Note: the PDK is modified. The flow below ran on IHP SG13G2 with a modified .lib file, in which the cells' delays, pin capacitances and power were randomly rescaled. The results are therefore not those of the original IHP SG13G2. The other PDK files (.lef, .gds, wire RC) are unchanged.

### src/rtl/fwvip_wb_target_mem.sv
// Wishbone classic target backed by a small register-file memory with optional wait states.
// Responses are registered: a request accepted at edge k terminates between edges k+1+WAIT_STATES and k+2+WAIT_STATES.
`timescale 1ns/1ps
module fwvip_wb_target_mem #(
  parameter int ADDR_WIDTH  = 32,
  parameter int DATA_WIDTH  = 32,
  parameter int DEPTH       = 16,
  parameter int WAIT_STATES = 0
) (
  input  logic                    clock,
  input  logic                    reset,
  input  logic [ADDR_WIDTH-1:0]   adr,
  input  logic [DATA_WIDTH-1:0]   dat_w,
  output logic [DATA_WIDTH-1:0]   dat_r,
  input  logic                    we,
  input  logic [DATA_WIDTH/8-1:0] sel,
  input  logic                    stb,
  input  logic                    cyc,
  output logic                    ack,
  output logic                    err
);

  localparam int NSEL = DATA_WIDTH / 8;
  localparam int LSB  = $clog2(NSEL);
  localparam int IDX  = $clog2(DEPTH);

  typedef enum logic [1:0] {IDLE, WAIT, RESP} state_t;

  state_t                state, state_nxt;
  logic [3:0]            cnt, cnt_nxt;
  logic                  accept;

  logic [ADDR_WIDTH-1:0] word;
  logic                  in_range;
  logic [IDX-1:0]        idx;

  logic [IDX-1:0]        idx_q;
  logic                  oor_q;
  logic                  we_q;
  logic [NSEL-1:0]       sel_q;
  logic [DATA_WIDTH-1:0] dat_q;

  logic [DATA_WIDTH-1:0] mem [DEPTH];

  // Sub-word address bits are shifted away; anything above the array is out of range.
  always_comb begin
    word     = adr >> LSB;
    in_range = ((word >> IDX) == '0);
    idx      = word[IDX-1:0];
  end

  always_ff @(posedge clock or negedge reset) begin
    if (!reset) begin
      state <= IDLE;
      cnt   <= 4'd0;
    end else begin
      state <= state_nxt;
      cnt   <= cnt_nxt;
    end
  end

  always_comb begin
    state_nxt = state;
    cnt_nxt   = cnt;
    accept    = 1'b0;
    case (state)
      IDLE: begin
        if (cyc && stb) begin
          accept = 1'b1;
          if (WAIT_STATES == 0) begin
            state_nxt = RESP;
          end else begin
            state_nxt = WAIT;
            cnt_nxt   = 4'(WAIT_STATES);
          end
        end
      end
      WAIT: begin
        if (!cyc) begin
          state_nxt = IDLE;
          cnt_nxt   = 4'd0;
        end else if (cnt <= 4'd1) begin
          state_nxt = RESP;
          cnt_nxt   = 4'd0;
        end else begin
          cnt_nxt = 4'(cnt - 4'd1);
        end
      end
      RESP: begin
        state_nxt = IDLE;
      end
      default: begin
        state_nxt = IDLE;
        cnt_nxt   = 4'd0;
      end
    endcase
  end

  always_ff @(posedge clock or negedge reset) begin
    if (!reset) begin
      idx_q <= '0;
      oor_q <= 1'b0;
      we_q  <= 1'b0;
      sel_q <= '0;
      dat_q <= '0;
    end else if (accept) begin
      idx_q <= idx;
      oor_q <= !in_range;
      we_q  <= we;
      sel_q <= sel;
      dat_q <= dat_w;
    end
  end

  // The RESP edge both commits the write and raises the termination pulse.
  always_ff @(posedge clock or negedge reset) begin
    if (!reset) begin
      ack   <= 1'b0;
      err   <= 1'b0;
      dat_r <= '0;
      for (int w = 0; w < DEPTH; w++) begin
        mem[w] <= '0;
      end
    end else begin
      ack   <= 1'b0;
      err   <= 1'b0;
      dat_r <= '0;
      if (state == RESP) begin
        if (oor_q) begin
          err <= 1'b1;
        end else begin
          ack <= 1'b1;
          if (we_q) begin
            for (int i = 0; i < NSEL; i++) begin
              if (sel_q[i]) begin
                mem[idx_q][8*i +: 8] <= dat_q[8*i +: 8];
              end
            end
          end else begin
            dat_r <= mem[idx_q];
          end
        end
      end
    end
  end

endmodule
### config.mk
export PLATFORM = ihp-sg13g2
export DESIGN_NAME = fwvip_wb_target_mem
export DESIGN_NICKNAME = d
export VERILOG_FILES = /design/src/rtl/fwvip_wb_target_mem.sv
export SDC_FILE = /design/constraint.sdc
export NUM_CORES = 1
export LEC_CHECK = 0
export ABC_AREA = 1
export BUFFER_PORTS_ARGS = -buffer_cell sg13g2_buf_2
export CAP_MARGIN = 30
export CORE_ASPECT_RATIO = 0.7
export CORE_MARGIN = 20
export CORE_UTILIZATION = 55
export DETAILED_ROUTE_END_ITERATION = 7
export LIB_FILES = /design/modified/sg13g2_stdcell_typ_1p20V_25C.lib
export PLACE_DENSITY_LB_ADDON = 0.05
export SETUP_SLACK_MARGIN = 0.3
export SLEW_MARGIN = 40
export SYNTH_ARGS = -nofsm -noshare
export SYNTH_HDL_FRONTEND = slang
export SYNTH_SLANG_ARGS = --single-unit
### constraint.sdc
create_clock -name clock -period 1.8 [get_ports clock]
set_input_delay 0.09 -clock clock [delete_from_list [all_inputs] [get_ports clock]]
set_output_delay 0.09 -clock clock [all_outputs]
set_load 0.1 [all_outputs]
### ihp-sg13g2_excerpts/config.mk
# Excerpt of ihp-sg13g2/config.mk
# The design's config.mk overrides what is set with ?=.
export DONT_USE_CELLS += \
sg13g2_lgcp_1 \
sg13g2_sighold \
sg13g2_slgcp_1 \
sg13g2_dfrbp_2
export IO_PLACER_V ?= Metal2
export IO_PLACER_H ?= Metal3
export MIN_ROUTING_LAYER    ?= Metal2
export MAX_ROUTING_LAYER    ?= Metal5
### ihp-sg13g2_excerpts/tech.lef
# Excerpt of ihp-sg13g2/lef/sg13g2_tech.lef
LAYER Metal1
  TYPE ROUTING ;
  DIRECTION HORIZONTAL ;
  PITCH 0.42 ;
  WIDTH 0.16 ;
END Metal1
LAYER Metal2
  TYPE ROUTING ;
  DIRECTION VERTICAL ;
  PITCH 0.48 ;
  WIDTH 0.20 ;
END Metal2
LAYER Metal3
  TYPE ROUTING ;
  DIRECTION HORIZONTAL ;
  PITCH 0.42 ;
  WIDTH 0.20 ;
END Metal3
LAYER Metal4
  TYPE ROUTING ;
  DIRECTION VERTICAL ;
  PITCH 0.48 ;
  WIDTH 0.20 ;
END Metal4
LAYER Metal5
  TYPE ROUTING ;
  DIRECTION HORIZONTAL ;
  PITCH 0.42 ;
  WIDTH 0.20 ;
END Metal5
# Excerpt of ihp-sg13g2/lef/sg13g2_stdcell.lef
SITE CoreSite
  CLASS CORE ;
  SIZE 0.48 BY 3.78 ;
END CoreSite
### ihp-sg13g2_excerpts/setRC.tcl
# Excerpt of ihp-sg13g2/setRC.tcl
# Resistance in kohm and capacitance in pF, per um of wire. Final timing uses extracted values instead.
set_layer_rc -layer Metal2 -resistance 2.53519E-03 -capacitance 1.69121E-04
set_layer_rc -layer Metal3 -resistance 1.54329E-03 -capacitance 1.82832E-04
set_layer_rc -layer Metal4 -resistance 6.31424E-04 -capacitance 1.66454E-04
set_layer_rc -layer Metal5 -resistance 6.84051E-04 -capacitance 8.57431E-05
set_wire_rc -signal -resistance 2.07259E-03 -capacitance 1.73072E-04
set_wire_rc -clock -resistance 2.48603E-03 -capacitance 1.44812E-04
### ihp-sg13g2_excerpts/modified/cells.lib
/* modified .lib: these are not the original PDK's values */
/* An excerpt, not the whole library; the values are the modified ones that the flow read. It holds,
   for a selection of cell families, the type with the most instances after synthesis (run 1). Some
   cells of the worst setup path after layout (run 1) are included. Delay tables are given for some
   arcs of that path, cut to the rows and columns near its slews and loads. The other tables are
   samples, cut to their first index points. Other cells, attributes and tables are omitted. */
/* /design/modified/sg13g2_stdcell_typ_1p20V_25C.lib (modified) */
library (sg13g2_stdcell_typ_1p20V_25C) {
  delay_model : table_lookup;
  capacitive_load_unit (1,pf);
  leakage_power_unit : "1pW";
  time_unit : "1ns";
  voltage_unit : "1V";
  nom_voltage : 1.2;
  power_lut_template (POWER_7x7ds1) {
    variable_1 : input_transition_time;
    variable_2 : total_output_net_capacitance;
  }
  lu_table_template (TIMING_DELAY_7x7ds1) {
    variable_1 : input_net_transition;
    variable_2 : total_output_net_capacitance;
  }
  power_lut_template (passive_POWER_7x1ds1) {
    variable_1 : input_transition_time;
  }
  cell (sg13g2_a21oi_1) {
    area : 9.072;
    cell_leakage_power : 175.15;
    pin (Y) {
      direction : "output";
      function : "!((A1*A2)+B1)";
      timing () {
        related_pin : "A1";
        timing_sense : negative_unate;
        timing_type : combinational;
        cell_rise (TIMING_DELAY_7x7ds1) {
          index_1 ("0.0186, 0.0966, 0.174");
          index_2 ("0.001, 0.0234, 0.039");
          values ( \
            "0.0417501, 0.159046, 0.239175", \
            "0.0646565, 0.187934, 0.268441", \
            "0.0771956, 0.212222, 0.293753" \
          );
        }
      }
      internal_power () {
        related_pin : "B1";
        rise_power (POWER_7x7ds1) {
          index_1 ("0.0186, 0.0966");
          index_2 ("0.001, 0.0234");
          values ( \
            "0.00240321, 0.0028827", \
            "0.00233951, 0.00261601" \
          );
        }
      }
    }
    pin (A1) {
      direction : "input";
      capacitance : 0.00286322;
      rise_capacitance : 0.00283662;
      fall_capacitance : 0.00288982;
    }
    pin (A2) {
      direction : "input";
      capacitance : 0.00289702;
      rise_capacitance : 0.00294103;
      fall_capacitance : 0.002853;
    }
    pin (B1) {
      direction : "input";
      capacitance : 0.00273438;
      rise_capacitance : 0.00280136;
      fall_capacitance : 0.0026674;
    }
  }
  cell (sg13g2_buf_1) {
    area : 7.2576;
    cell_leakage_power : 137.896;
    pin (X) {
      direction : "output";
      function : "A";
    }
    pin (A) {
      direction : "input";
      capacitance : 0.00271607;
      rise_capacitance : 0.00275128;
      fall_capacitance : 0.00268086;
    }
  }
  cell (sg13g2_buf_4) {
    area : 14.5152;
    pin (X) {
      direction : "output";
      function : "A";
      timing () {
        related_pin : "A";
        timing_sense : positive_unate;
        timing_type : combinational;
        cell_fall (TIMING_DELAY_7x7ds1) {
          index_1 ("0.174, 0.3294");
          index_2 ("0.001, 0.0936");
          values ( \
            "0.0971295, 0.14962", \
            "0.124522, 0.180792" \
          );
        }
      }
    }
    pin (A) {
      direction : "input";
      capacitance : 0.00444258;
      rise_capacitance : 0.00463104;
      fall_capacitance : 0.00425413;
    }
  }
  cell (sg13g2_dfrbpq_1) {
    area : 48.9888;
    cell_leakage_power : 1153.77;
    pin (Q) {
      direction : "output";
      function : "IQ";
      timing () {
        related_pin : "CLK";
        timing_sense : non_unate;
        timing_type : rising_edge;
        cell_rise (TIMING_DELAY_7x7ds1) {
          index_1 ("0.0186, 0.0966");
          index_2 ("0.0234, 0.039");
          values ( \
            "0.243712, 0.291359", \
            "0.285672, 0.333447" \
          );
        }
      }
    }
    pin (CLK) {
      direction : "input";
      capacitance : 0.00254811;
      rise_capacitance : 0.0027318;
      fall_capacitance : 0.00233379;
      internal_power () {
        rise_power (passive_POWER_7x1ds1) {
          index_1 ("0.0186, 0.0966");
          values ( \
            "0.00994212, 0.00959445" \
          );
        }
      }
    }
    pin (D) {
      direction : "input";
      capacitance : 0.00130605;
      rise_capacitance : 0.00129677;
      fall_capacitance : 0.00131534;
    }
    pin (RESET_B) {
      direction : "input";
      capacitance : 0.00467973;
      rise_capacitance : 0.00468886;
      fall_capacitance : 0.00467211;
    }
    ff (IQ,IQN) {
      clear : "RESET_B'";
      clocked_on : "CLK";
      next_state : "D";
    }
  }
  cell (sg13g2_inv_1) {
    area : 5.4432;
    cell_leakage_power : 88.8345;
    pin (Y) {
      direction : "output";
      function : "!(A)";
      timing () {
        related_pin : "A";
        timing_sense : negative_unate;
        timing_type : combinational;
        cell_rise (TIMING_DELAY_7x7ds1) {
          index_1 ("0.0186, 0.0966");
          index_2 ("0.001, 0.0234, 0.039");
          values ( \
            "0.0189195, 0.0781051, 0.117886", \
            "0.0366467, 0.117189, 0.158555" \
          );
        }
      }
    }
    pin (A) {
      direction : "input";
      capacitance : 0.0030395;
      rise_capacitance : 0.00309435;
      fall_capacitance : 0.00298465;
    }
  }
  cell (sg13g2_mux2_1) {
    area : 18.144;
    cell_leakage_power : 598.604;
    pin (X) {
      direction : "output";
      function : "(!S*A0)+(S*A1)";
      timing () {
        related_pin : "A0";
        timing_sense : positive_unate;
        timing_type : combinational;
        cell_rise (TIMING_DELAY_7x7ds1) {
          index_1 ("0.0186, 0.0966");
          index_2 ("0.001, 0.0234, 0.039");
          values ( \
            "0.0583219, 0.110455, 0.143224", \
            "0.0845385, 0.136917, 0.169757" \
          );
        }
      }
    }
    pin (A0) {
      direction : "input";
      capacitance : 0.00311422;
      rise_capacitance : 0.00316177;
      fall_capacitance : 0.00306665;
    }
    pin (A1) {
      direction : "input";
      capacitance : 0.00323076;
      rise_capacitance : 0.00327813;
      fall_capacitance : 0.0031834;
    }
    pin (S) {
      direction : "input";
      capacitance : 0.00565635;
      rise_capacitance : 0.00570818;
      fall_capacitance : 0.00560451;
    }
  }
  cell (sg13g2_nand2_1) {
    area : 7.2576;
    cell_leakage_power : 117.806;
    pin (Y) {
      direction : "output";
      function : "!(A*B)";
      timing () {
        related_pin : "B";
        timing_sense : negative_unate;
        timing_type : combinational;
        cell_fall (TIMING_DELAY_7x7ds1) {
          index_1 ("0.174, 0.3294");
          index_2 ("0.0234, 0.039, 0.0648");
          values ( \
            "0.196359, 0.264002, 0.370969", \
            "0.247586, 0.323694, 0.43819" \
          );
        }
      }
    }
    pin (A) {
      direction : "input";
      capacitance : 0.00297251;
      rise_capacitance : 0.00301547;
      fall_capacitance : 0.00292955;
    }
    pin (B) {
      direction : "input";
      capacitance : 0.00306746;
      rise_capacitance : 0.00318891;
      fall_capacitance : 0.00294601;
    }
  }
  cell (sg13g2_nor2_1) {
    area : 7.2576;
    cell_leakage_power : 194.87;
    pin (Y) {
      direction : "output";
      function : "!(A+B)";
      internal_power () {
        related_pin : "B";
        rise_power (POWER_7x7ds1) {
          index_1 ("0.0186, 0.0966, 0.174");
          index_2 ("0.001, 0.0234");
          values ( \
            "0.00169615, 0.0020134", \
            "0.00163281, 0.00182107", \
            "0.00174982, 0.00180427" \
          );
        }
      }
    }
    pin (A) {
      direction : "input";
      capacitance : 0.00270621;
      rise_capacitance : 0.00268084;
      fall_capacitance : 0.00273157;
    }
    pin (B) {
      direction : "input";
      capacitance : 0.00259796;
      rise_capacitance : 0.00266357;
      fall_capacitance : 0.00253235;
    }
  }
  cell (sg13g2_nor2_2) {
    area : 10.8864;
    pin (Y) {
      direction : "output";
      function : "!(A+B)";
      timing () {
        related_pin : "B";
        timing_sense : negative_unate;
        timing_type : combinational;
        cell_rise (TIMING_DELAY_7x7ds1) {
          index_1 ("0.0966, 0.174, 0.3294");
          index_2 ("0.039, 0.0648, 0.108");
          values ( \
            "0.185323, 0.262892, 0.391824", \
            "0.218798, 0.298503, 0.427826", \
            "0.274688, 0.364899, 0.501016" \
          );
        }
      }
    }
    pin (A) {
      direction : "input";
      capacitance : 0.00516495;
      rise_capacitance : 0.00512426;
      fall_capacitance : 0.00520565;
    }
    pin (B) {
      direction : "input";
      capacitance : 0.00498784;
      rise_capacitance : 0.0051185;
      fall_capacitance : 0.00485718;
    }
  }
  cell (sg13g2_o21ai_1) {
    area : 9.072;
    cell_leakage_power : 225.419;
    pin (Y) {
      direction : "output";
      function : "!((A1+A2)*B1)";
      timing () {
        related_pin : "A2";
        timing_sense : negative_unate;
        timing_type : combinational;
        cell_rise (TIMING_DELAY_7x7ds1) {
          index_1 ("0.0186, 0.0966");
          index_2 ("0.001, 0.0234, 0.039");
          values ( \
            "0.0608232, 0.225019, 0.336685", \
            "0.0914133, 0.262072, 0.374105" \
          );
        }
      }
    }
    pin (A1) {
      direction : "input";
      capacitance : 0.00404586;
      rise_capacitance : 0.00415702;
      fall_capacitance : 0.0039347;
    }
    pin (A2) {
      direction : "input";
      capacitance : 0.00400872;
      rise_capacitance : 0.00423305;
      fall_capacitance : 0.00378439;
    }
    pin (B1) {
      direction : "input";
      capacitance : 0.00385156;
      rise_capacitance : 0.00395954;
      fall_capacitance : 0.00374357;
    }
  }
  cell (sg13g2_or4_1) {
    area : 14.5152;
    cell_leakage_power : 313.996;
    pin (X) {
      direction : "output";
      function : "(A+B+C+D)";
      timing () {
        related_pin : "A";
        timing_sense : positive_unate;
        timing_type : combinational;
        cell_rise (TIMING_DELAY_7x7ds1) {
          index_1 ("0.0186, 0.0966");
          index_2 ("0.001, 0.0234");
          values ( \
            "0.04053, 0.0823146", \
            "0.066378, 0.108071" \
          );
        }
      }
    }
    pin (A) {
      direction : "input";
      capacitance : 0.00279488;
      rise_capacitance : 0.0028091;
      fall_capacitance : 0.00278065;
    }
    pin (B) {
      direction : "input";
      capacitance : 0.00269692;
      rise_capacitance : 0.00273483;
      fall_capacitance : 0.00265902;
    }
    pin (C) {
      direction : "input";
      capacitance : 0.00266154;
      rise_capacitance : 0.0027166;
      fall_capacitance : 0.00260649;
    }
    pin (D) {
      direction : "input";
      capacitance : 0.00257287;
      rise_capacitance : 0.0026855;
      fall_capacitance : 0.00246025;
    }
  }
}
(results with the modified .lib)
======== Cells and area after synthesis (run 1), for the excerpt's cell types ========
cells by type
  cell              number  area of all instances (sq um)
  dfrbpq_1          589     28,854.4
  nor2_1            570     4,136.8
  a21oi_1           497     4,508.8
  nand2_1           314     2,278.9
  o21ai_1           280     2,540.2
  buf_1             75      544.3
  inv_1             68      370.1
  buf_4             65      943.5
  nor2_2            30      326.6
  or4_1             5       72.6
  mux2_1            1       18.1
  other types (12)  567     6,682.4
  all cells         3,061   51,276.8

======== Worst setup path after layout (run 1), arc by arc ========
Loads are pin plus wire capacitance. Wire resistance can move a delay away from a plain table lookup.
launch
  kind .................................... register -> register
  clock arrival at the launching flip-flop .. 0.2572 ns
arc by arc
  cell      arc       edges         wire delay to the input (ns)  input slew (ns)  fanout  load (pF)  arc delay (ns)
  dfrbpq_1  CLK to Q  rise to rise  0.0000                        0.0175           5       0.0383     0.2881
  nand2_2   B to Y    rise to fall  0.0011                        0.1766           8       0.0548     0.2197
  nor2_2    B to Y    fall to rise  0.0011                        0.1803           4       0.0495     0.2530
  nand2_1   B to Y    rise to fall  0.0009                        0.2354           6       0.0398     0.2903
  buf_4     A to X    fall to fall  0.0011                        0.2459           8       0.0396     0.1320
  o21ai_1   A2 to Y   fall to rise  0.0004                        0.0397           1       0.0041     0.0918
end of the path
  arrival time ............................ 1.5368 ns
  required time ........................... 1.9111 ns
  setup slack ............................. 0.3744 ns

(results with the modified .lib)
==> metrics.log, run 1 <==
[metrics] cells taking the most area after synthesis: sg13g2_dfrbpq_1 56%, sg13g2_a21oi_1 8.8%, sg13g2_nor2_1 8.1%
[metrics] P per Cell Area: 551 mW/mm2
[metrics] maximum number of pins on one net before global-route repair: 17
[metrics] first-pass GRT wire length: 154 mm
[metrics] status: finished, violations left
[metrics] average instance area after synthesis: 16.8 um2
[metrics] setup slack after placement: 0.228 ns
[metrics] path type of the worst min-delay path: input port to flip-flop
[metrics] total number of yosys warnings: 1
[metrics] setup repair after global routing missed its margin: yes
[metrics] Metal3 routed wirelength: 47.1 mm
[metrics] count of nets after finishing: 3587
[metrics] maximum achievable frequency: 0.701 GHz
[metrics] data arrival time of the critical path: 1.54 ns
[metrics] sequential element share of the synthesized area: 0.563
[metrics] number of storage elements in the synthesis netlist: 589
[metrics] Clock Latency Late Sink: 0.26 ns
[metrics] P&R area growth vs syn: 11.3%
[metrics] maximum fanout along the worst path: 8
[metrics] I/O pin total: 107
[metrics] row cnt: 66
[metrics] total number of vias: 21.7k
[metrics] Clock Pin Slew Worst Setup and Hold Paths: 0.02 ns
[metrics] ratio of cells with drive above 1 in the final layout: 0.103
[metrics] length of routed Metal4 wiring: 2.12 mm
[metrics] Final Power: 0.0315 W
[metrics] cell count after synthesis: 3061
[metrics] final critical-path required period: 1.43 ns
[metrics] Least-Margin Pin Slew: 0.376 ns
[metrics] Avg WL per Cell: 28.1 um
[metrics] worst ir drop on vdd: 12.6 mV
[metrics] Die Area: 0.120 mm2
[metrics] pins over their slew limit: 0
[metrics] routed via count divided by cell count: 6.16
[metrics] Mapped Area: 0.0513 mm2
[metrics] initial antenna violation count: 0
[metrics] buffer type at the clock tree root: sg13g2_buf_16
[metrics] min setup slack post-route: 0.374 ns
[metrics] total routing resource utilization after global routing: 0.105
[metrics] number of buffers added on ports: 104
[metrics] total routed wirelength: 98.7 mm
[metrics] post-route fraction of the period consumed by the critical path: 0.792
[metrics] H-tree lvl count: 4
[metrics] Clock Path Buffers: 3
[metrics] cell type contributing the most total cell area after synthesis: sg13g2_dfrbpq_1
[metrics] number of tap cells added at floorplan: 0
[metrics] number of iterations in the first detailed-routing pass: 5
[metrics] final hold violation count: 0
[metrics] final global-route overflow total: 0
[metrics] setup clock skew after layout: 0.00542 ns
[metrics] number of buffers created by CTS: 91
[metrics] number of design rule violations left after detail routing: 0
[metrics] Post-Syn Nets: 3134
[metrics] CP Launch Type: flip-flop
[metrics] type of destination of the critical path: flip-flop
[metrics] number of global-route vias before repair: 22.5k
[metrics] Sinks on Clock Net: 589
[metrics] Post-Route Setup TNS: 0 ns
[metrics] leading cell type in the layout, fill and taps excluded: sg13g2_dfrbpq_1
[metrics] diode count: 0
[metrics] highest-count cells in the layout ignoring fill and taps: 589 x sg13g2_dfrbpq_1, 562 x sg13g2_nor2_1, 497 x sg13g2_a21oi_1, 427 x sg13g2_nor2b_1, 389 x sg13g2_buf_1
[metrics] floorplan die width: 405 um
[metrics] fraction of synthesized cell area taken by the top area cell type: 0.563
[metrics] data required time of the worst path: 1.91 ns
[metrics] Placer Congestion: 0.472
[metrics] final number of setup-violating endpoints: 0
[metrics] CTS tree: built
[metrics] MaxCap Viol Count: 0
[metrics] critical path class: flip-flop to flip-flop
[metrics] violated checks: fanout limit
[metrics] number of inserted filler cells in the final layout: 4575
[metrics] Static Leak: 4100 nW
[metrics] placeable core area: 0.0909 mm2
[metrics] relative slew slack: 0.850
[metrics] final HPWL from detailed placement: 73.7 mm
[metrics] number of max-fanout violations in the final report: 1
[metrics] core occupancy in the finished layout: 0.628
[metrics] effective utilization at floorplan: 0.564
[metrics] Antenna Nets Post-Route: 0
[metrics] Metal2 layer wirelength in the final routing: 49.5 mm
[metrics] count of distinct cell types in the synthesized netlist: 23
[metrics] first-iteration detailed-routing DRC count: 848
[metrics] chip height: 295 um
==> repair_timing <==
item | CTS | global route
pin swaps | 1 | 9
resized for setup | 12 | 51
hold endpoints to repair | 40 | 0
endpoints found under the setup margin | 43 | 286
hold buffers | 40 | 0
setup buffers | 3 | 19
==> per-layer routing <==
metal | GRT usage | up-vias | part of all wire
Metal1 | - | 11245 | -
Metal4 | 0.00191 | 0 | 0.021
Metal5 | 0 | - | 0
Metal3 | 0.187 | 301 | 0.48
Metal2 | 0.237 | 10132 | 0.50
==> state kept, by name, indices dropped and copies added, names as in the netlist <==
signal and cells:
mem 512, dat_q 32, dat_r 32, idx_q 4
sel_q 4, ack 1, err 1, oor_q 1
state 1, we_q 1
==> synthesized netlist by cell type (all sizes together) <==
cell type / instances
a21oi: 497
buf: 253
dfrbpq: 589
inv: 76
mux2: 1
nand2: 327
nand3: 3
nor2: 600
nor2b: 427
nor3: 1
nor4: 1
o21ai: 280
or2: 1
or4: 5
==> report_power, final <==
group          internal [W]  switching (W)
clock               0.00854        0.00411
sequential           0.0166       0.000139
combinational      0.000630        0.00150
total                0.0257        0.00574
==> path summary, 6_finish.rpt <==
kind                                from        to  slack, ns  cells after the start
worst max-delay path            idx_q[3]  mem[210]       0.37                      5
worst min-delay path              adr[3]  idx_q[1]       0.04                      3
worst max register to register  idx_q[3]  mem[210]       0.37                      5
worst min register to register  dat_q[7]  mem[391]       0.30                      2
max in group asynchronous          reset  mem[118]       1.08                      6
min in group asynchronous          reset  mem[104]       0.17                      2
==> kinds of logic after synthesis <==
family / share of synthesized area
simple gates: 0.212
mux: 0.000354
flops: 0.563
buf+inv: 0.0872
compound gates: 0.137
==> worst max-delay path: stages (launching register included) <==
cell and delay (ns):
sg13g2_dfrbpq_1 0.29, sg13g2_nand2_2 0.22, sg13g2_nor2_2 0.25, sg13g2_nand2_1 0.29, sg13g2_buf_4 0.13, sg13g2_o21ai_1 0.09
==> area by class of cell <==
| class | instances | area (um2) | area share |
|---|---|---|---|
| Clock buffer | 97 | 4400 | 0.0771 |
| Multi-Input combinational cell | 2143 | 18100 | 0.316 |
| Sequential cell | 589 | 28900 | 0.505 |
| Inverter | 76 | 470 | 0.00823 |
| Timing Repair Buffer | 613 | 5300 | 0.0928 |
| Clock inverter | 1 | 7.26 | 0.000127 |
==> stage by stage <==
step	hold slack, ns	instances	cell area [um2]
6_report	0.0417	3519	57100
5_1_grt	0.0227	3519	57100
4_1_cts	0.00744	3500	56800
3_5_place_dp	0.257	3359	51600
3_3_place_gp	0.253	3359	51600
2_1_floorplan	0.197	3061	51300
(Power assumes the default switching activity.)
==> inputs of run 2 (changes only) <==
==> constraint.sdc (replaced) <==
create_clock -name clock -period 1.46 [get_ports clock]
set_input_delay 0.073 -clock clock [delete_from_list [all_inputs] [get_ports clock]]
set_output_delay 0.073 -clock clock [all_outputs]
set_load 0.1 [all_outputs]
(results with the modified .lib)
==> metrics.log, run 2 (synthesized netlist as in run 1, its figures left out) <==
[metrics] top register by number of flip-flops: mem
[metrics] P per Cell Area: 597 mW/mm2 (+8.3%)
[metrics] number of tap cells added at floorplan: 0 (unchanged)
[metrics] reg-to-reg endpoint: mem[158]
[metrics] row cnt: 66 (unchanged)
[metrics] effective utilization at floorplan: 0.564 (unchanged)
[metrics] violated checks: fanout limit
[metrics] CTS tree: built
[metrics] final HPWL from detailed placement: 74.3 mm (+0.85%)
[metrics] number of inserted filler cells in the final layout: 3845 (-16%)
[metrics] Worst Setup SP: state[1]
[metrics] maximum number of pins on one net before global-route repair: 17 (unchanged)
[metrics] final critical-path required period: 1.25 ns (-0.173 ns)
[metrics] diode count: 0 (unchanged)
[metrics] worst ir drop on vdd: 23.1 mV (+84%)
[metrics] setup slack after placement: -0.00731 ns (-0.235 ns)
[metrics] type of destination of the critical path: flip-flop
[metrics] number of iterations in the first detailed-routing pass: 4 (-1)
[metrics] buffer type at the clock tree root: sg13g2_buf_16
[metrics] Clock Pin Slew Worst Setup and Hold Paths: 0.02 ns (about the same)
[metrics] highest-count cells in the layout ignoring fill and taps: 585 x sg13g2_dfrbpq_1, 405 x sg13g2_nor2b_1, 341 x sg13g2_nor2_1, 332 x sg13g2_a21oi_1, 301 x sg13g2_buf_1
[metrics] CP Launch Type: flip-flop
[metrics] Least-Margin Pin Slew: 0.244 ns (-0.132 ns)
[metrics] Antenna Nets Post-Route: 0 (unchanged)
[metrics] min setup slack post-route: 0.208 ns (-0.167 ns)
[metrics] data required time of the worst path: 1.59 ns (-0.32 ns)
[metrics] maximum achievable frequency: 0.798 GHz (+14%)
[metrics] first-pass GRT wire length: 158 mm (+2.8%)
[metrics] leading cell type in the layout, fill and taps excluded: sg13g2_dfrbpq_1
[metrics] Metal3 routed wirelength: 48.4 mm (+2.8%)
[metrics] Final Power: 0.0394 W (+25%)
[metrics] placeable core area: 0.0909 mm2 (unchanged)
[metrics] total routing resource utilization after global routing: 0.109 (+0.00325)
[metrics] routed via count divided by cell count: 6.06 (-1.6%)
[metrics] Clock Path Buffers: 3 (unchanged)
[metrics] setup repair after global routing missed its margin: yes
[metrics] number of design rule violations left after detail routing: 0 (unchanged)
[metrics] number of max-fanout violations in the final report: 1 (unchanged)
[metrics] length of routed Metal4 wiring: 2.27 mm (+7.4%)
[metrics] setup clock skew after layout: 0.0120 ns (+0.00662 ns)
[metrics] Die Area: 0.120 mm2 (unchanged)
[metrics] initial antenna violation count: 0 (unchanged)
[metrics] relative slew slack: 0.903 (+0.0526)
[metrics] final global-route overflow total: 0 (unchanged)
[metrics] final number of setup-violating endpoints: 0 (unchanged)
[metrics] final hold violation count: 0 (unchanged)
[metrics] data arrival time of the critical path: 1.38 ns (-0.16 ns)
[metrics] startpoint of the most critical register-to-register path: state[1]
[metrics] post-route fraction of the period consumed by the critical path: 0.858 (+0.0658)
[metrics] register-to-register path setup slack: 0.21 ns (-0.17 ns)
[metrics] floorplan die width: 405 um (unchanged)
[metrics] number of buffers added on ports: 104 (unchanged)
[metrics] number of global-route vias before repair: 23.1k (+2.5%)
[metrics] total routed wirelength: 107 mm (+8.8%)
[metrics] Placer Congestion: 0.474 (+0.55%)
[metrics] critical path class: flip-flop to flip-flop
[metrics] total number of vias: 22.6k (+4.3%)
[metrics] path type of the worst min-delay path: input port to flip-flop
[metrics] number of flip-flops in the largest register: 512 (unchanged)
[metrics] number of buffers created by CTS: 91 (unchanged)
[metrics] H-tree lvl count: 4 (unchanged)
[metrics] pins over their slew limit: 0 (unchanged)
[metrics] maximum fanout along the worst path: 5 (-3)
[metrics] total area of multi-input combinational cells: 0.0202 mm2 (+12%)
[metrics] core occupancy in the finished layout: 0.726 (+0.0978)
[metrics] P&R area growth vs syn: 28.7%
[metrics] Cell Count Post-Placement: 3411 (+1.5%)
[metrics] count of nets after finishing: 3798 (+5.9%)
[metrics] registers with the highest flip-flop counts: mem: 512 flops, dat_q: 32 flops, dat_r: 32 flops
[metrics] ratio of cells with drive above 1 in the final layout: 0.312 (+0.209)
[metrics] first-iteration detailed-routing DRC count: 985 (+16%)
[metrics] Static Leak: 3560 nW (-13%)
[metrics] Sinks on Clock Net: 589 (unchanged)
[metrics] Metal2 layer wirelength in the final routing: 56.7 mm (+14%)
[metrics] MaxCap Viol Count: 0 (unchanged)
[metrics] Avg WL per Cell: 28.8 um (+2.6%)
[metrics] Clock Latency Late Sink: 0.27 ns (about the same)
[metrics] chip height: 295 um (unchanged)
[metrics] status: finished, violations left
[metrics] sequential cell area: 0.0289 mm2 (about the same)
[metrics] Worst R2R Path Depth: 15 (+10)
[metrics] count of non-filler cells in the finished layout: 3730 (+6.0%)
[metrics] I/O pin total: 107 (unchanged)
[metrics] CP Capture Point: mem[158]
==> run 2: area by class of cell <==
type	count	share of cell area
Sequential cell	589	0.437
Multi-Input combinational cell	2143	0.306
Timing Repair Buffer	824	0.183
Clock buffer	97	0.0667
Inverter	76	0.00740
Clock inverter	1	0.000110
==> run 2: worst min path at each step <==
stage	startpoint	endpoint	slack, ns	depth (start not counted)
CTS	adr[17]	oor_q	0.005	4
detailed placement	dat_w[7]	dat_q[7]	0.24	3
finish	adr[17]	oor_q	0.05	4
global route	adr[17]	oor_q	0.04	4
global placement	dat_w[10]	dat_q[10]	0.24	3
floorplan	reset	ack	0.18	0
==> run 2: what timing repair did <==
item                                    in CTS  in global routing
hold buffers                                44                  0
setup buffers                               83                 94
endpoints found under the hold margin       42                  0
pin swaps                                   19                 67
endpoints found under the setup margin     543                506
resized for setup                          179                876
==> run 2: power by group <==
| group | switching, W | internal [W] |
|---|---|---|
| Clock | 0.00507 | 0.0105 |
| Combinational | 0.00204 | 0.00114 |
| Sequential | 0.000199 | 0.0204 |
==> run 2: stage by stage <==
stage	area [um2]	setup TNS, ns	hold slack, ns
floorplan	51300	0	0.180
global placement	52600	0	0.237
detailed placement	52600	-0.00800	0.240
CTS	59400	0	0.00461
global route	66000	0	0.0383
finish	66000	0	0.0521
==> run 2: worst max-delay path: stages (launching register included) <==
cell             delay [ns]
sg13g2_dfrbpq_2        0.21
sg13g2_inv_4           0.03
sg13g2_nor2_2          0.09
sg13g2_nand2_2         0.07
sg13g2_buf_8           0.07
sg13g2_buf_1           0.06
sg13g2_nor2_2          0.06
sg13g2_buf_2           0.07
sg13g2_buf_8           0.06
sg13g2_buf_8           0.06
sg13g2_nand2_2         0.07
sg13g2_buf_8           0.08
sg13g2_buf_8           0.06
sg13g2_buf_2           0.06
sg13g2_nand2_1         0.03
sg13g2_o21ai_1         0.04
==> run 2: per-layer routing <==
metal | global-route usage | vias to the layer above | share of wire
Metal2 | 0.252 | 10607 | 0.53
Metal5 | 0 | - | 0
Metal4 | 0.00209 | 0 | 0.021
Metal1 | - | 11678 | -
Metal3 | 0.186 | 323 | 0.45
==> inputs of run 3 (changes only) <==
--- a/config.mk
+++ b/config.mk
@@ -14,6 +14,7 @@
 export DETAILED_ROUTE_END_ITERATION = 7
 export LIB_FILES = /design/modified/sg13g2_stdcell_typ_1p20V_25C.lib
 export PLACE_DENSITY_LB_ADDON = 0.05
+export RECOVER_POWER = 100
 export SETUP_SLACK_MARGIN = 0.3
 export SLEW_MARGIN = 40
 export SYNTH_ARGS = -nofsm -noshare
(results with the modified .lib)
==> metrics.log, run 3 (synthesized netlist as in run 1, its figures left out) <==
[metrics] Least-Margin Pin Slew: 0.338 ns (+0.0943 ns)
[metrics] Avg WL per Cell: 28.8 um (about the same)
[metrics] data required time of the worst path: 1.59 ns (about the same)
[metrics] registers with the highest flip-flop counts: mem: 512 flops, dat_q: 32 flops, dat_r: 32 flops
[metrics] chip height: 295 um (unchanged)
[metrics] Die Area: 0.120 mm2 (unchanged)
[metrics] CP Launch Type: flip-flop
[metrics] first-iteration detailed-routing DRC count: 941 (-4.5%)
[metrics] Placer Congestion: 0.474 (unchanged)
[metrics] P per Cell Area: 599 mW/mm2 (+0.36%)
[metrics] number of design rule violations left after detail routing: 0 (unchanged)
[metrics] placeable core area: 0.0909 mm2 (unchanged)
[metrics] worst ir drop on vdd: 23.1 mV (about the same)
[metrics] Clock Pin Slew Worst Setup and Hold Paths: 0.02 ns (about the same)
[metrics] number of tap cells added at floorplan: 0 (unchanged)
[metrics] routed via count divided by cell count: 6.06 (about the same)
[metrics] Sinks on Clock Net: 589 (unchanged)
[metrics] total routed wirelength: 107 mm (about the same)
[metrics] critical path class: flip-flop to flip-flop
[metrics] floorplan die width: 405 um (unchanged)
[metrics] Clock Latency Late Sink: 0.27 ns (about the same)
[metrics] setup repair after global routing missed its margin: yes
[metrics] top register by number of flip-flops: mem
[metrics] number of buffers added on ports: 104 (unchanged)
[metrics] cell with the biggest individual delay on the critical path: sg13g2_dfrbpq_1
[metrics] number of flip-flops in the largest register: 512 (unchanged)
[metrics] total number of vias: 22.6k (-0.071%)
[metrics] highest-count cells in the layout ignoring fill and taps: 587 x sg13g2_dfrbpq_1, 405 x sg13g2_nor2b_1, 355 x sg13g2_buf_1, 347 x sg13g2_nor2_1, 333 x sg13g2_a21oi_1
[metrics] maximum fanout along the worst path: 5 (unchanged)
[metrics] row cnt: 66 (unchanged)
[metrics] I/O pin total: 107 (unchanged)
[metrics] min setup slack post-route: 0.131 ns (-0.0766 ns)
[metrics] maximum achievable frequency: 0.752 GHz (-5.8%)
[metrics] type of destination of the critical path: flip-flop
[metrics] startpoint of the most critical register-to-register path: state[1]
[metrics] pins over their slew limit: 0 (unchanged)
[metrics] path type of the worst min-delay path: input port to flip-flop
[metrics] setup clock skew after layout: 0.0139 ns (+0.00191 ns)
[metrics] CTS tree: built
[metrics] ratio of cells with drive above 1 in the final layout: 0.293 (-0.0188)
[metrics] initial antenna violation count: 0 (unchanged)
[metrics] Antenna Nets Post-Route: 0 (unchanged)
[metrics] leading cell type in the layout, fill and taps excluded: sg13g2_dfrbpq_1
[metrics] Clock Path Buffers: 3 (unchanged)
[metrics] setup slack after placement: -0.00731 ns (unchanged)
[metrics] worst hold slack: 0.0544 ns (+0.00234 ns)
[metrics] post-route fraction of the period consumed by the critical path: 0.910 (+0.0525)
[metrics] effective utilization at floorplan: 0.564 (unchanged)
[metrics] diode count: 0 (unchanged)
[metrics] first-pass GRT wire length: 158 mm (unchanged)
[metrics] Metal3 routed wirelength: 48.3 mm (-0.15%)
[metrics] relative slew slack: 0.865 (-0.0376)
[metrics] buffer type at the clock tree root: sg13g2_buf_16
[metrics] count of nets after finishing: 3798 (unchanged)
[metrics] number of global-route vias before repair: 23.1k (unchanged)
[metrics] final hold violation count: 0 (unchanged)
[metrics] H-tree lvl count: 4 (unchanged)
[metrics] final global-route overflow total: 0 (unchanged)
[metrics] data arrival time of the critical path: 1.46 ns (+0.08 ns)
[metrics] total routing resource utilization after global routing: 0.109 (unchanged)
[metrics] critical-path cell list: inv_4 -> nor2_2 -> nand2_1 -> buf_8 -> buf_1 -> nor2_2 -> buf_2 -> inv_4 -> nor2_1 -> buf_1 -> buf_1 -> nor2_2 -> a21oi_2
[metrics] hold path startpoint: adr[17]
[metrics] MaxCap Viol Count: 0 (unchanged)
[metrics] Worst Setup SP: state[1]
[metrics] Static Leak: 3560 nW (about the same)
[metrics] final HPWL from detailed placement: 74.3 mm (unchanged)
[metrics] length of routed Metal4 wiring: 2.45 mm (+7.9%)
[metrics] violated checks: fanout limit
[metrics] final critical-path required period: 1.33 ns (+0.0766 ns)
[metrics] Metal2 layer wirelength in the final routing: 56.5 mm (-0.30%)
[metrics] stage delay of the slowest cell on the critical path: 0.22 ns (about the same)
[metrics] final number of setup-violating endpoints: 0 (unchanged)
[metrics] status: finished, violations left
[metrics] number of iterations in the first detailed-routing pass: 4 (unchanged)
[metrics] number of buffers created by CTS: 91 (unchanged)
[metrics] Critical path buffers and inverters: 7 (-2)
[metrics] number of max-fanout violations in the final report: 1 (unchanged)
[metrics] maximum number of pins on one net before global-route repair: 17 (unchanged)
[metrics] CP top delay family: buffers and inverters
[metrics] P&R area growth vs syn: 28.2%
[run 3: changes by cell type in the layout (fill, tap and decap cells not counted), moves of 2 or more]
cell             delta
sg13g2_nor2_2       -6
sg13g2_buf_2       -46
sg13g2_buf_8        -6
sg13g2_buf_4        -2
sg13g2_nand2_1      +5
sg13g2_dfrbpq_2     -2
sg13g2_nand2_2      -5
sg13g2_buf_1       +54
sg13g2_dfrbpq_1     +2
sg13g2_nor2_1       +6
[run 3: power breakdown]
group,internal [W],total [W],switching (W)
Combinational,0.00112,0.00315,0.00203
Sequential,0.0204,0.0206,0.000199
Clock,0.0105,0.0156,0.00508
Total,0.0321,0.0394,0.00731
[run 3: per-stage QoR]
step                power [W]  std cells  utilization  setup TNS [ns]  area, um2
detailed placement     0.0233       3411        0.578        -0.00800      52600
finish                 0.0394       3730        0.723               0      65700
global route           0.0403       3730        0.723               0      65700
CTS                    0.0390       3636        0.654               0      59400
global placement       0.0232       3410        0.578               0      52600
floorplan              0.0220       3061            -               0      51300
[run 3: repair_timing]
action,in CTS,in global routing
endpoints found under the setup margin,543,506
pin swaps,19,67
setup buffers,83,94
hold buffers,44,0
gates resized for setup,179,876
hold endpoints to repair,42,0
[run 3: path summary, 6_finish.rpt]
path / end / slack, ns / cells past startpoint
max: mem[475] / 0.13 / 13
max in group asynchronous: mem[381] / 0.50 / 5
min: oor_q / 0.05 / 4
max reg2reg: mem[475] / 0.13 / 13
min reg2reg: mem[324] / 0.30 / 2
min in group asynchronous: mem[168] / 0.36 / 2
[run 3: area by class of cell]
class                           count  area, um2
Sequential cell                   589      28900
Fill cell                        3894      25200
Multi-Input combinational cell   2143      20100
Timing Repair Buffer              824      11900
Clock buffer                       97       4400
Inverter                           76        488
Clock inverter                      1       7.26
[run 3: metal layers]
metal,vias up,GRT usage,part of all wire
Metal1,11676,-,-
Metal3,340,0.186,0.45
Metal5,-,0,0.000037
Metal4,2,0.00209,0.023
Metal2,10574,0.252,0.53
[run 3: worst register-to-register path: cells and delay by family, from the launching register on]
| family | cells | stage delay, ns |
|---|---|---|
| compound gates | 1 | 0.05 |
| flops | 1 | 0.22 |
| buf+inv | 7 | 0.56 |
| simple gates | 5 | 0.37 |
